$ cat src/rtl/serial_adder_pkg.sv
// serial_adder_pkg: shared types and constants for the bit-serial adder.
//   state_t     - sequencing states (IDLE, RUN, DONE)
//   DEFAULT_WIDTH - default operand/sum width
//   cnt_width() - bit counter width for a given operand width
package serial_adder_pkg;

  typedef enum logic [1:0] {
    IDLE = 2'd0,
    RUN  = 2'd1,
    DONE = 2'd2
  } state_t;

  localparam int unsigned DEFAULT_WIDTH = 8;

  function automatic int unsigned cnt_width(input int unsigned w);
    return $clog2(w);
  endfunction

endpackage

$ cat src/rtl/fulladder_cmos.sv
// fulladder_cmos: one-bit full-adder cell.
//   a, b, cin - addend bits and carry-in
//   sum, cout - sum bit and carry-out
module fulladder_cmos (
  input  logic a,
  input  logic b,
  input  logic cin,
  output logic sum,
  output logic cout
);

  assign sum  = a ^ b ^ cin;
  assign cout = (a & b) | (a & cin) | (b & cin);

endmodule

$ cat src/rtl/serial_adder.sv
// serial_adder: bit-serial adder, one bit per clock, LSB first, built around a
// single fulladder_cmos cell and a carry flip-flop.
// Ports:
//   clk, rst_n               - clock, asynchronous active-low reset
//   start_valid/start_ready  - operand handshake (ready only in IDLE)
//   op_a, op_b, cin          - operands and initial carry, sampled at acceptance
//   sub                      - subtract request (only with SERIAL_ADDER_SUB_EN)
//   res_valid/res_ready      - result handshake (valid only in DONE)
//   sum, cout                - registered result
//   busy                     - high in RUN or DONE
// Optional feature: define SERIAL_ADDER_SUB_EN to add the sub port (A - B).
module serial_adder
  import serial_adder_pkg::*;
#(
  parameter int unsigned WIDTH = DEFAULT_WIDTH
) (
  input  logic             clk,
  input  logic             rst_n,
  input  logic             start_valid,
  output logic             start_ready,
  input  logic [WIDTH-1:0] op_a,
  input  logic [WIDTH-1:0] op_b,
  input  logic             cin,
`ifdef SERIAL_ADDER_SUB_EN
  input  logic             sub,
`endif
  output logic             res_valid,
  input  logic             res_ready,
  output logic [WIDTH-1:0] sum,
  output logic             cout,
  output logic             busy
);

  localparam int unsigned CW = cnt_width(WIDTH);

  state_t           r_state;
  state_t           w_next_state;
  logic [WIDTH-1:0] r_a;
  logic [WIDTH-1:0] r_b;
  logic [WIDTH-1:0] r_sum;
  logic [CW-1:0]    r_cnt;
  logic             r_carry;
  logic             r_cout;

  logic             w_accept;
  logic             w_last;
  logic [WIDTH-1:0] w_load_b;
  logic             w_load_c;
  logic             w_fa_sum;
  logic             w_fa_cout;

  fulladder_cmos u_fa (
    .a    (r_a[0]),
    .b    (r_b[0]),
    .cin  (r_carry),
    .sum  (w_fa_sum),
    .cout (w_fa_cout)
  );

  assign w_accept = (r_state == IDLE) && start_valid;
  assign w_last   = (r_state == RUN) && (r_cnt == CW'(WIDTH - 1));

  // Subtraction is A + ~B + 1, so the cell itself never changes.
  always_comb begin
    w_load_b = op_b;
    w_load_c = cin;
`ifdef SERIAL_ADDER_SUB_EN
    if (sub) begin
      w_load_b = ~op_b;
      w_load_c = 1'b1;
    end
`endif
  end

  always_ff @(posedge clk or negedge rst_n) begin
    if (!rst_n) begin
      r_state <= IDLE;
    end else begin
      r_state <= w_next_state;
    end
  end

  always_comb begin
    w_next_state = r_state;
    start_ready  = 1'b0;
    res_valid    = 1'b0;
    busy         = 1'b0;
    unique case (r_state)
      IDLE: begin
        start_ready = 1'b1;
        if (start_valid) w_next_state = RUN;
      end
      RUN: begin
        busy = 1'b1;
        if (w_last) w_next_state = DONE;
      end
      DONE: begin
        busy      = 1'b1;
        res_valid = 1'b1;
        if (res_ready) w_next_state = IDLE;
      end
      default: w_next_state = IDLE;
    endcase
  end

  always_ff @(posedge clk or negedge rst_n) begin
    if (!rst_n) begin
      r_a     <= '0;
      r_b     <= '0;
      r_sum   <= '0;
      r_cnt   <= '0;
      r_carry <= 1'b0;
      r_cout  <= 1'b0;
    end else if (w_accept) begin
      r_a     <= op_a;
      r_b     <= w_load_b;
      r_sum   <= '0;
      r_cnt   <= '0;
      r_carry <= w_load_c;
      r_cout  <= 1'b0;
    end else if (r_state == RUN) begin
      r_a     <= {1'b0, r_a[WIDTH-1:1]};
      r_b     <= {1'b0, r_b[WIDTH-1:1]};
      r_sum   <= {w_fa_sum, r_sum[WIDTH-1:1]};
      r_cnt   <= r_cnt + CW'(1);
      r_carry <= w_fa_cout;
      if (w_last) r_cout <= w_fa_cout;
    end
  end

  assign sum  = r_sum;
  assign cout = r_cout;

endmodule

$ cat config.mk
export PLATFORM = asap7
export DESIGN_NAME = serial_adder
export DESIGN_NICKNAME = d
export VERILOG_FILES = /design/src/rtl/serial_adder_pkg.sv /design/src/rtl/fulladder_cmos.sv /design/src/rtl/serial_adder.sv
export SDC_FILE = /design/constraint.sdc
export NUM_CORES = 1
export LEC_CHECK = 0
export BUFFER_PORTS_ARGS = -buffer_cell BUFx3_ASAP7_75t_R
export CORE_MARGIN = 1
export CORE_UTILIZATION = 50
export CORNER = TC
export DETAILED_ROUTE_END_ITERATION = 12
export PLACE_DENSITY = 0.83
export SLEW_MARGIN = 0
export SYNTH_ARGS = -nofsm -noshare
export SYNTH_HDL_FRONTEND = slang
export SYNTH_SLANG_ARGS = --single-unit
$ cat constraint.sdc
# times in ps, capacitances in fF
create_clock -name clk -period 180 [get_ports clk]
set_input_delay 18 -clock clk [delete_from_list [all_inputs] [get_ports clk]]
set_output_delay 18 -clock clk [all_outputs]
set_load 5 [all_outputs]
==> metrics, run 1 <==
outcome complete, but fails checks; failing checks setup timing; Num CTS Buffers 5; most common cell in the netlist INVx1; via count 1913; CP max stage delay 79 ps; initial core utilization 52.44%; register area share after synthesis 52.07%; layout overhead on the synthesized area 46.45%; crit-path cells BUFx3, INVx4, NAND2x2, NAND2x2, BUFx6f; NumNets Final 280; RSZ-0062 raised after global routing yes; switching power 0.0004184 W; Root Driver BUFx2; gr usage total 8.311%; die span in y 8.718 um; Worst slew margin 56.85%; Crit path top cell by count NAND2x2; Post-Syn Area per Cell 0.1515 um^2; WS Path Type reg2out; IO Pins 33; Worst R2R Start r_state[0]; Worst Setup Start Kind flip-flop; Mapped Area 22.57 um^2; final hold vios 0; Crit. End Element primary output; Avg Vias per Cell 6.252; DP Worst Slack -28.69 ps; Synth area leader DFFASRHQNx1; clock tree buffer depth 2; hold path cells 3; vias in the first global route 1727; Power Internal 0.0006810 W; Hold Crit Endpoint r_b[6]; Die Wd 8.718 um; fin. max-slew vios 0; reg2reg path depth 6; pin count of the biggest net entering global routing 32; power per cell area 33260 nW/um^2; first-pass GRT wire length 800 um; Post-DP HPWL 304.4 um; sequential share of power 30.5%; HP Start op_b[6]; full die area 76.00 um^2; synth cell count leaders INVx1, DFFASRHQNx1, AO32x1; routed length per instance 1.660 um; Netlist cell types 27; Clock transition at path regs 28 ps; Fill cells 163; Reg2Reg Setup Slack -51 ps; post-synthesis cell count 149; Worst Setup SP r_state[1]; power share of the clock group 9.3%; CTS tree done; Main synth FF type DFFASRHQNx1; Sw Ratio 38.06%; Final period util 130.9%; share of post-route cells with drive strength above 1 47.67%; WHS 1.616 ps; H-tree depth 2; Antenna Diode Count 0; worst skew pair latency 51 ps; DRC 0; # port buffers 32; reg2reg end r_a[0]; DR pass1 iterations 4; top post-synthesis cells by area DFFASRHQNx1, AO32x1, INVx1; ys async rst share 100.0%; static leakage 26.74 nW; min Tclk post-route 235.6 ps; Ys Warns 1; slowest cell on the critical path DFFASRHQNx1; remaining antenna violation count 0; WP data arrival 218 ps; grt ovf 0; Max VDD drop 0.006843 V; final clock skew 4.420 ps; area share of the largest cell type after synthesis 52.07%; Hold Path Class in2reg; Rows 24; final setup violation count 34; post-route setup slack -55.58 ps; final wirelength 508 um; CP Data Required Time 162 ps; FMAX 4245 MHz; Core Region 43.04 um^2; RePlAce Congestion 0.5011; Slew @ Worst Pin 138.1 ps; CTS sink cnt 31; Comb power frac 60.2%; CP Max Fanout 4; 1st-iter DRT viols 69; Synth Register Bits 31; max-cap viol count 0
==> worst max path at each step <==
stage                end  cells past startpoint
6_report            busy                      5
5_1_grt        res_valid                      5
4_1_cts             busy                      5
3_5_place_dp      sum[6]                      4
3_3_place_gp      r_a[0]                      5
2_1_floorplan     r_a[0]                      5
==> layout make-up <==
cell class | count | area, um^2 | share of cell area [%]
Multi-Input combinational cell | 72 | 8.296 | 25.10
Sequential cell | 31 | 11.75 | 35.55
Clock inverter | 1 | 0.07290 | 0.2206
Tap cell | 48 | 1.400 | 4.235
Tie cell | 31 | 1.356 | 4.102
Inverter | 34 | 1.633 | 4.940
Timing Repair Buffer | 83 | 8.106 | 24.53
Clock buffer | 6 | 0.4374 | 1.323
==> routing by layer <==
layer,global-route usage (%),wire length (um)
M7,0,0
M6,0,0
M5,3.704,27
M4,3.110,53
M3,16.17,269
M2,17.83,157
==> placed cells by master (no fill, tap or decap), drive strengths merged, types with 2 or more instances in the layout <==
master	synthesis	routed
TIEHI	1	31
AND2	2	2
OA21	7	7
OAI21	2	2
AND3	3	3
AO32	22	22
BUF	11	89
DFFASRHQN	31	31
OR3	2	2
INV	34	35
AOI211	3	3
NAND2	3	3
AO21	20	20
==> power by group through the flow <==
stage	combinational [W]	clock (W)	sequential, W
CTS	0.000641	0.000103	0.000332
detailed placement	0.000553	0	0.000338
global placement	0.000549	0	0.000336
finish	0.000662	0.000103	0.000335
global route	0.000685	0.000111	0.000338
floorplan	0.000429	0	0.000336
==> state kept, by name (all words and copies together), names as in the netlist <==
| signal | flops |
|---|---|
| r_a | 8 |
| r_cnt | 3 |
| cout | 1 |
| r_b | 8 |
| r_carry | 1 |
| r_state | 2 |
| sum | 8 |
==> repair_timing <==
action / in CTS / in global routing
setup buffers: 8 / 1
pin swaps: 16 / 8
resized for setup: 32 / 6
hold buffers: 17 / 5
hold endpoints to repair: 43 / 5
cloned: 2 / 1
setup endpoints to repair: 33 / 39
==> worst max-delay path: cells and delay by family (launching register included) <==
kind,cells,cell delay [ps]
AND/OR/NAND/NOR,2,25
flip-flops,1,79
buffers and inverters,3,62
==> kinds of logic after synthesis <==
group                    share of synthesized area [%]
buffers and inverters                            11.76
flip-flops                                       52.07
AND/OR/NAND/NOR                                  5.749
AO/OA/AOI/OAI                                    29.33
adder cells (fa/ha/maj)                         0.9044
other                                           0.1938
==> stage by stage <==
step	std cells	total power, W	setup TNS [ps]	util (%)	area, um^2
2_1_floorplan	179	0.0007644	-240.6	-	24.00
3_3_place_gp	265	0.0008850	-648.0	66.60	28.66
3_5_place_dp	265	0.0008909	-715.7	66.60	28.66
4_1_cts	299	0.001076	-1420	75.20	32.37
5_1_grt	306	0.001135	-1698	76.80	33.05
6_report	306	0.001099	-1539	76.80	33.05
Power figures use the tool's default switching activity.
==> run 2: changes to the inputs <==
==> constraint.sdc (replaced) <==
# times in ps, capacitances in fF
create_clock -name clk -period 180 [get_ports clk]
set_input_delay 27 -clock clk [delete_from_list [all_inputs] [get_ports clk]]
set_output_delay 27 -clock clk [all_outputs]
set_load 5 [all_outputs]
==> run 2 against run 1 <==
- the run still ends with setup timing unresolved
- first-iteration DRC count fell by 41%
- largest cell class unchanged
- final cell count fell by 1.3%
- setup slack got worse by 5.9 ps
- register-to-register slack improved by 9 ps
- final area did not move
- sequential share of layout area did not move
- via count fell by 2.3%
- critical path type unchanged
- worst hold slack improved by 4.8 ps
- maximum frequency fell by 2.4%
- critical path depth did not move
- non-clock buffer count fell by 5
==> metrics, run 2 (synthesis gave the netlist of run 1 again) <==
remaining antenna violation count 0; static leakage 27.14 nW; # port buffers 32; 1st-iter DRT viols 41; Clock transition at path regs 32 ps; full die area 76.00 um^2; final wirelength 485 um; final clock skew 4.696 ps; reg2reg path depth 6; Core Region 43.04 um^2; CP Max Fanout 3; M3 WL post-DR 246 um; die span in y 8.718 um; hold path cells 3; outcome complete, but fails checks; first-pass GRT wire length 790 um; area of the multi-input gates 8.354 um^2; Register Area 11.75 um^2; share of post-route cells with drive strength above 1 47.24%; RSZ-0062 raised after global routing yes; WP data arrival 214 ps; reg2reg end sum[2]; WS Path Type reg2out; worst skew pair latency 52 ps; Num CTS Buffers 5; post-route setup slack -61.47 ps; pin count of the biggest net entering global routing 25; Hold Crit Endpoint r_a[2]; most common cell after layout, fill and taps aside BUFx3; Worst R2R Start r_state[1]; routed length per instance 1.606 um; power per cell area 35760 nW/um^2; slowest cell on the critical path DFFASRHQNx1; IO Pins 33; Post-DP HPWL 318.2 um; Fill cells 182; DR pass1 iterations 4; WHS 6.461 ps; gr usage total 8.099%; Antenna Diode Count 0; clock tree buffer depth 2; DP Area 28.93 um^2; grt ovf 0; Crit path top cell by count NAND2x2; fin. max-slew vios 0; Max VDD drop 0.007830 V; final hold vios 0; DRC 0; Worst Setup Start Kind flip-flop; via count 1869; CP max stage delay 75 ps; post-layout instance area 33.05 um^2; FMAX 4141 MHz; M4 Routed Length 51 um; WL M2 156 um; CP top delay family flip-flops; min Tclk post-route 241.5 ps; Worst slew margin 66.62%; crit-path cells BUFx3, INVx3, NAND2x2, NAND2x2, BUFx6f; NumNets Final 275; CP Data Required Time 153 ps; max-cap viol count 0; critical path buffer and inverter count 3; failing checks setup timing; commonest non-fill, non-tap cells in the layout BUFx3, DFFASRHQNx1, TIEHIx1; Root Driver BUFx2; Avg Vias per Cell 6.189; vias in the first global route 1788; Crit. End Element primary output; CTS sink cnt 31; Die Wd 8.718 um; Final period util 134.2%; Hold Path Class in2reg; final setup violation count 38; HP Start op_a[2]; initial core utilization 52.44%; Slew @ Worst Pin 106.8 ps; CTS tree done; Reg2Reg Setup Slack -43 ps; RePlAce Congestion 0.4898; Rows 24; H-tree depth 2; layout overhead on the synthesized area 46.45%
==> run 2: cell types whose count changed in the layout (fill, tap and decap cells not counted), sizes merged <==
cell  change
INV       -1
BUF       -3
==> run 2: worst min-delay path: stages <==
cell and delay [ps]:
BUFx3 13, AO32x1 18, AO21x2 19
==> run 2: power by group <==
part           switching, W  leakage [nW]  internal, W
Sequential        0.0000338          4.99     0.000297
Clock             0.0000701          1.26    0.0000976
Combinational      0.000319          20.9     0.000364
Total              0.000423          27.1     0.000759
==> run 2: what timing repair did <==
item / 4_1_cts / 5_1_grt
setup buffers: 15 / 5
hold buffers: 8 / 0
hold endpoints to repair: 34 / 0
gates resized for setup: 22 / 4
endpoints found under the setup margin: 41 / 43
pin swaps: 15 / 0
cloned: 1 / 0
==> run 2: worst max path at each step <==
stage          startpoint     end  slack, ps  cells after the start
2_1_floorplan  r_state[1]  r_a[0]        -13                      5
6_report       r_state[1]    busy        -61                      5
3_3_place_gp   r_state[0]  r_b[1]        -27                      3
4_1_cts        r_state[1]    busy        -59                      5
5_1_grt        r_state[1]    busy        -68                      5
3_5_place_dp   r_state[0]  r_a[0]        -32                      3
==> run 2: layer usage <==
metal | share of wire, % | vias up | track usage [%]
M4 | 11 | 28 | 2.681
M3 | 51 | 147 | 15.88
M2 | 32 | 1000 | 17.10
M6 | 0 | 0 | 0
M7 | 0 | - | 0
M5 | 6.0 | 0 | 4.097
M1 | - | 694 | -
==> run 2: metrics by stage <==
step / total power, W / setup WS (ps) / std cells / util [%] / setup TNS (ps)
2_1_floorplan: 0.0007644 / -13.50 / 179 / - / -247.9
5_1_grt: 0.001217 / -68.08 / 302 / 76.80 / -1376
3_5_place_dp: 0.0008970 / -32.15 / 266 / 67.21 / -665.9
4_1_cts: 0.001151 / -59.17 / 297 / 75.54 / -1087
6_report: 0.001182 / -61.47 / 302 / 76.80 / -1188
3_3_place_gp: 0.0008902 / -27.39 / 266 / 67.21 / -567.5
==> run 2: area by class of cell <==
class                      count  area share (%)
clock buffer                   8           2.955
inverter                      34           4.764
multi-input combinational     72           25.28
sequential                    31           35.55
tap                           48           4.235
tie                           31           4.102
timing repair buffer          78           23.11
==> run 3: changes to the inputs <==
--- a/config.mk
+++ b/config.mk
@@ -10,8 +10,9 @@
 export CORE_UTILIZATION = 50
 export CORNER = TC
 export DETAILED_ROUTE_END_ITERATION = 12
-export PLACE_DENSITY = 0.83
-export SLEW_MARGIN = 0
+export PLACE_DENSITY = 0.81
+export SETUP_SLACK_MARGIN = 15.0
+export SLEW_MARGIN = 30
 export SYNTH_ARGS = -nofsm -noshare
 export SYNTH_HDL_FRONTEND = slang
 export SYNTH_SLANG_ARGS = --single-unit
==> run 3 against run 2 <==
- the flow still finishes with violations (setup timing)
- largest power group unchanged
- combinational power grew 4.1%
- sequential power is essentially flat
- critical path depth is the same
- highest routed layer unchanged
- critical path type unchanged
- maximum frequency shrank 1.2%
- final cell count grew 1.7%
- utilization grew 0.30 points
- critical endpoint unchanged
- largest cell class unchanged
==> metrics, run 3 (synthesis gave the netlist of run 1 again) <==
Die Wd 8.718 um; outcome complete, but fails checks; post-route setup slack -64.40 ps; min Tclk post-route 244.4 ps; M4 Routed Length 74 um; final core occ 77.10%; remaining antenna violation count 0; worst skew pair latency 50 ps; final hold vios 0; layout overhead on the synthesized area 47.03%; max-cap viol count 0; clock tree buffer depth 2; 1st-iter DRT viols 47; grt ovf 0; fin. max-slew vios 0; final setup violation count 36; full die area 76.00 um^2; Slew @ Worst Pin 76.83 ps; first-pass GRT wire length 848 um; WS Path Type reg2out; Fill cells 194; Top Metal Used M5; FMAX 4092 MHz; die span in y 8.718 um; via count 1985; Worst Setup Start Kind flip-flop; commonest non-fill, non-tap cells in the layout BUFx3, DFFASRHQNx1, TIEHIx1; Final period util 135.8%; Crit path top cell by count NAND2x2; NumNets Final 281; static leakage 27.44 nW; Worst slew margin 75.99%; CP Max Fanout 4; Rows 24; CP Data Required Time 153 ps; gr usage total 8.819%; WL M2 172 um; H-tree depth 2; crit-path cells BUFx3, INVx3, NAND2x2, NAND2x2, BUFx6f; Post-DP HPWL 339.7 um; DP Worst Slack -43.55 ps; power per cell area 34560 nW/um^2; final clock skew 4.768 ps; Root Driver BUFx2; failing checks setup timing; Sum Neg Setup Slack -1775 ps; initial core utilization 52.44%; Non-Filler Instances 307; Clock transition at path regs 30 ps; routed length per instance 1.857 um; RePlAce Congestion 0.5204; CP max stage delay 79 ps; final wirelength 570 um; IO Pins 33; DRC 0; Crit. End Element primary output; most common cell after layout, fill and taps aside BUFx3; CP top delay family flip-flops; vias in the first global route 1786; CTS sink cnt 31; DR pass1 iterations 2; share of post-route cells with drive strength above 1 46.72%; slowest cell on the critical path DFFASRHQNx1; # port buffers 32; RSZ-0062 raised after global routing yes; M3 WL post-DR 300 um; Hold Path Class in2async; pin count of the biggest net entering global routing 17; Antenna Diode Count 0; critical path buffer and inverter count 3; WP data arrival 217 ps; Core Region 43.04 um^2; Num CTS Buffers 5; Avg Vias per Cell 6.466; Post-Place Cells 262; Max VDD drop 0.006722 V; CTS tree done
==> run 3: worst paths after layout <==
check	start	end	slack [ps]	cells after the start
setup / recovery	r_state[1]	busy	-64	5
hold / removal	rst_n	r_b[7]	3	3
setup reg to reg	r_state[1]	r_a[0]	-59	6
hold reg to reg	r_b[5]	r_b[5]	71	2
max in group asynchronous	rst_n	r_a[0]	99	4
min in group clk	op_b[6]	r_b[6]	8	3
==> run 3: worst min-delay path: cells and delay by family <==
| kind | cells | cell delay (ps) |
|---|---|---|
| buffers and inverters | 3 | 59 |
==> run 3: layout make-up <==
| type | count | area, um^2 | share of cell area, % |
|---|---|---|---|
| Clock buffer | 6 | 0.4374 | 1.318 |
| Clock inverter | 1 | 0.07290 | 0.2197 |
| Inverter | 34 | 1.618 | 4.877 |
| Multi-Input combinational cell | 74 | 8.529 | 25.70 |
| Sequential cell | 31 | 11.75 | 35.41 |
| Tap cell | 48 | 1.400 | 4.218 |
| Tie cell | 31 | 1.356 | 4.086 |
| Timing Repair Buffer | 82 | 8.019 | 24.17 |
==> run 3: timing repair <==
action / in CTS / in global routing
setup buffers: 17 / 11
hold buffers: 7 / 0
setup endpoints to repair: 43 / 43
gates resized for setup: 19 / 11
hold endpoints to repair: 34 / 0
cloned: 3 / 1
pin swaps: 9 / 15
==> run 3: report_power, final <==
part	switching, W	internal (W)
clock	0.0000674	0.0000360
combinational	0.000336	0.000375
sequential	0.0000347	0.000297
total	0.000438	0.000708
==> run 3: metal layers <==
metal  GRT usage (%)  vias to the layer above
M7                 0                        -
M6                 0                        0
M5             3.199                        0
M4             3.056                       25
M3             18.08                      189
M2             18.72                     1062
M1                 -                      709
==> run 3: stage by stage <==
| stage | instance area (um^2) | hold slack (ps) | total power [W] |
|---|---|---|---|
| after floorplan | 24.14 | 5.837 | 0.0007694 |
| after global placement | 28.53 | 38.84 | 0.0008782 |
| after detailed placement | 28.53 | 38.33 | 0.0008929 |
| after CTS | 31.94 | 1.676 | 0.001084 |
| after global routing | 33.18 | 1.863 | 0.001176 |
| final | 33.18 | 2.755 | 0.001147 |
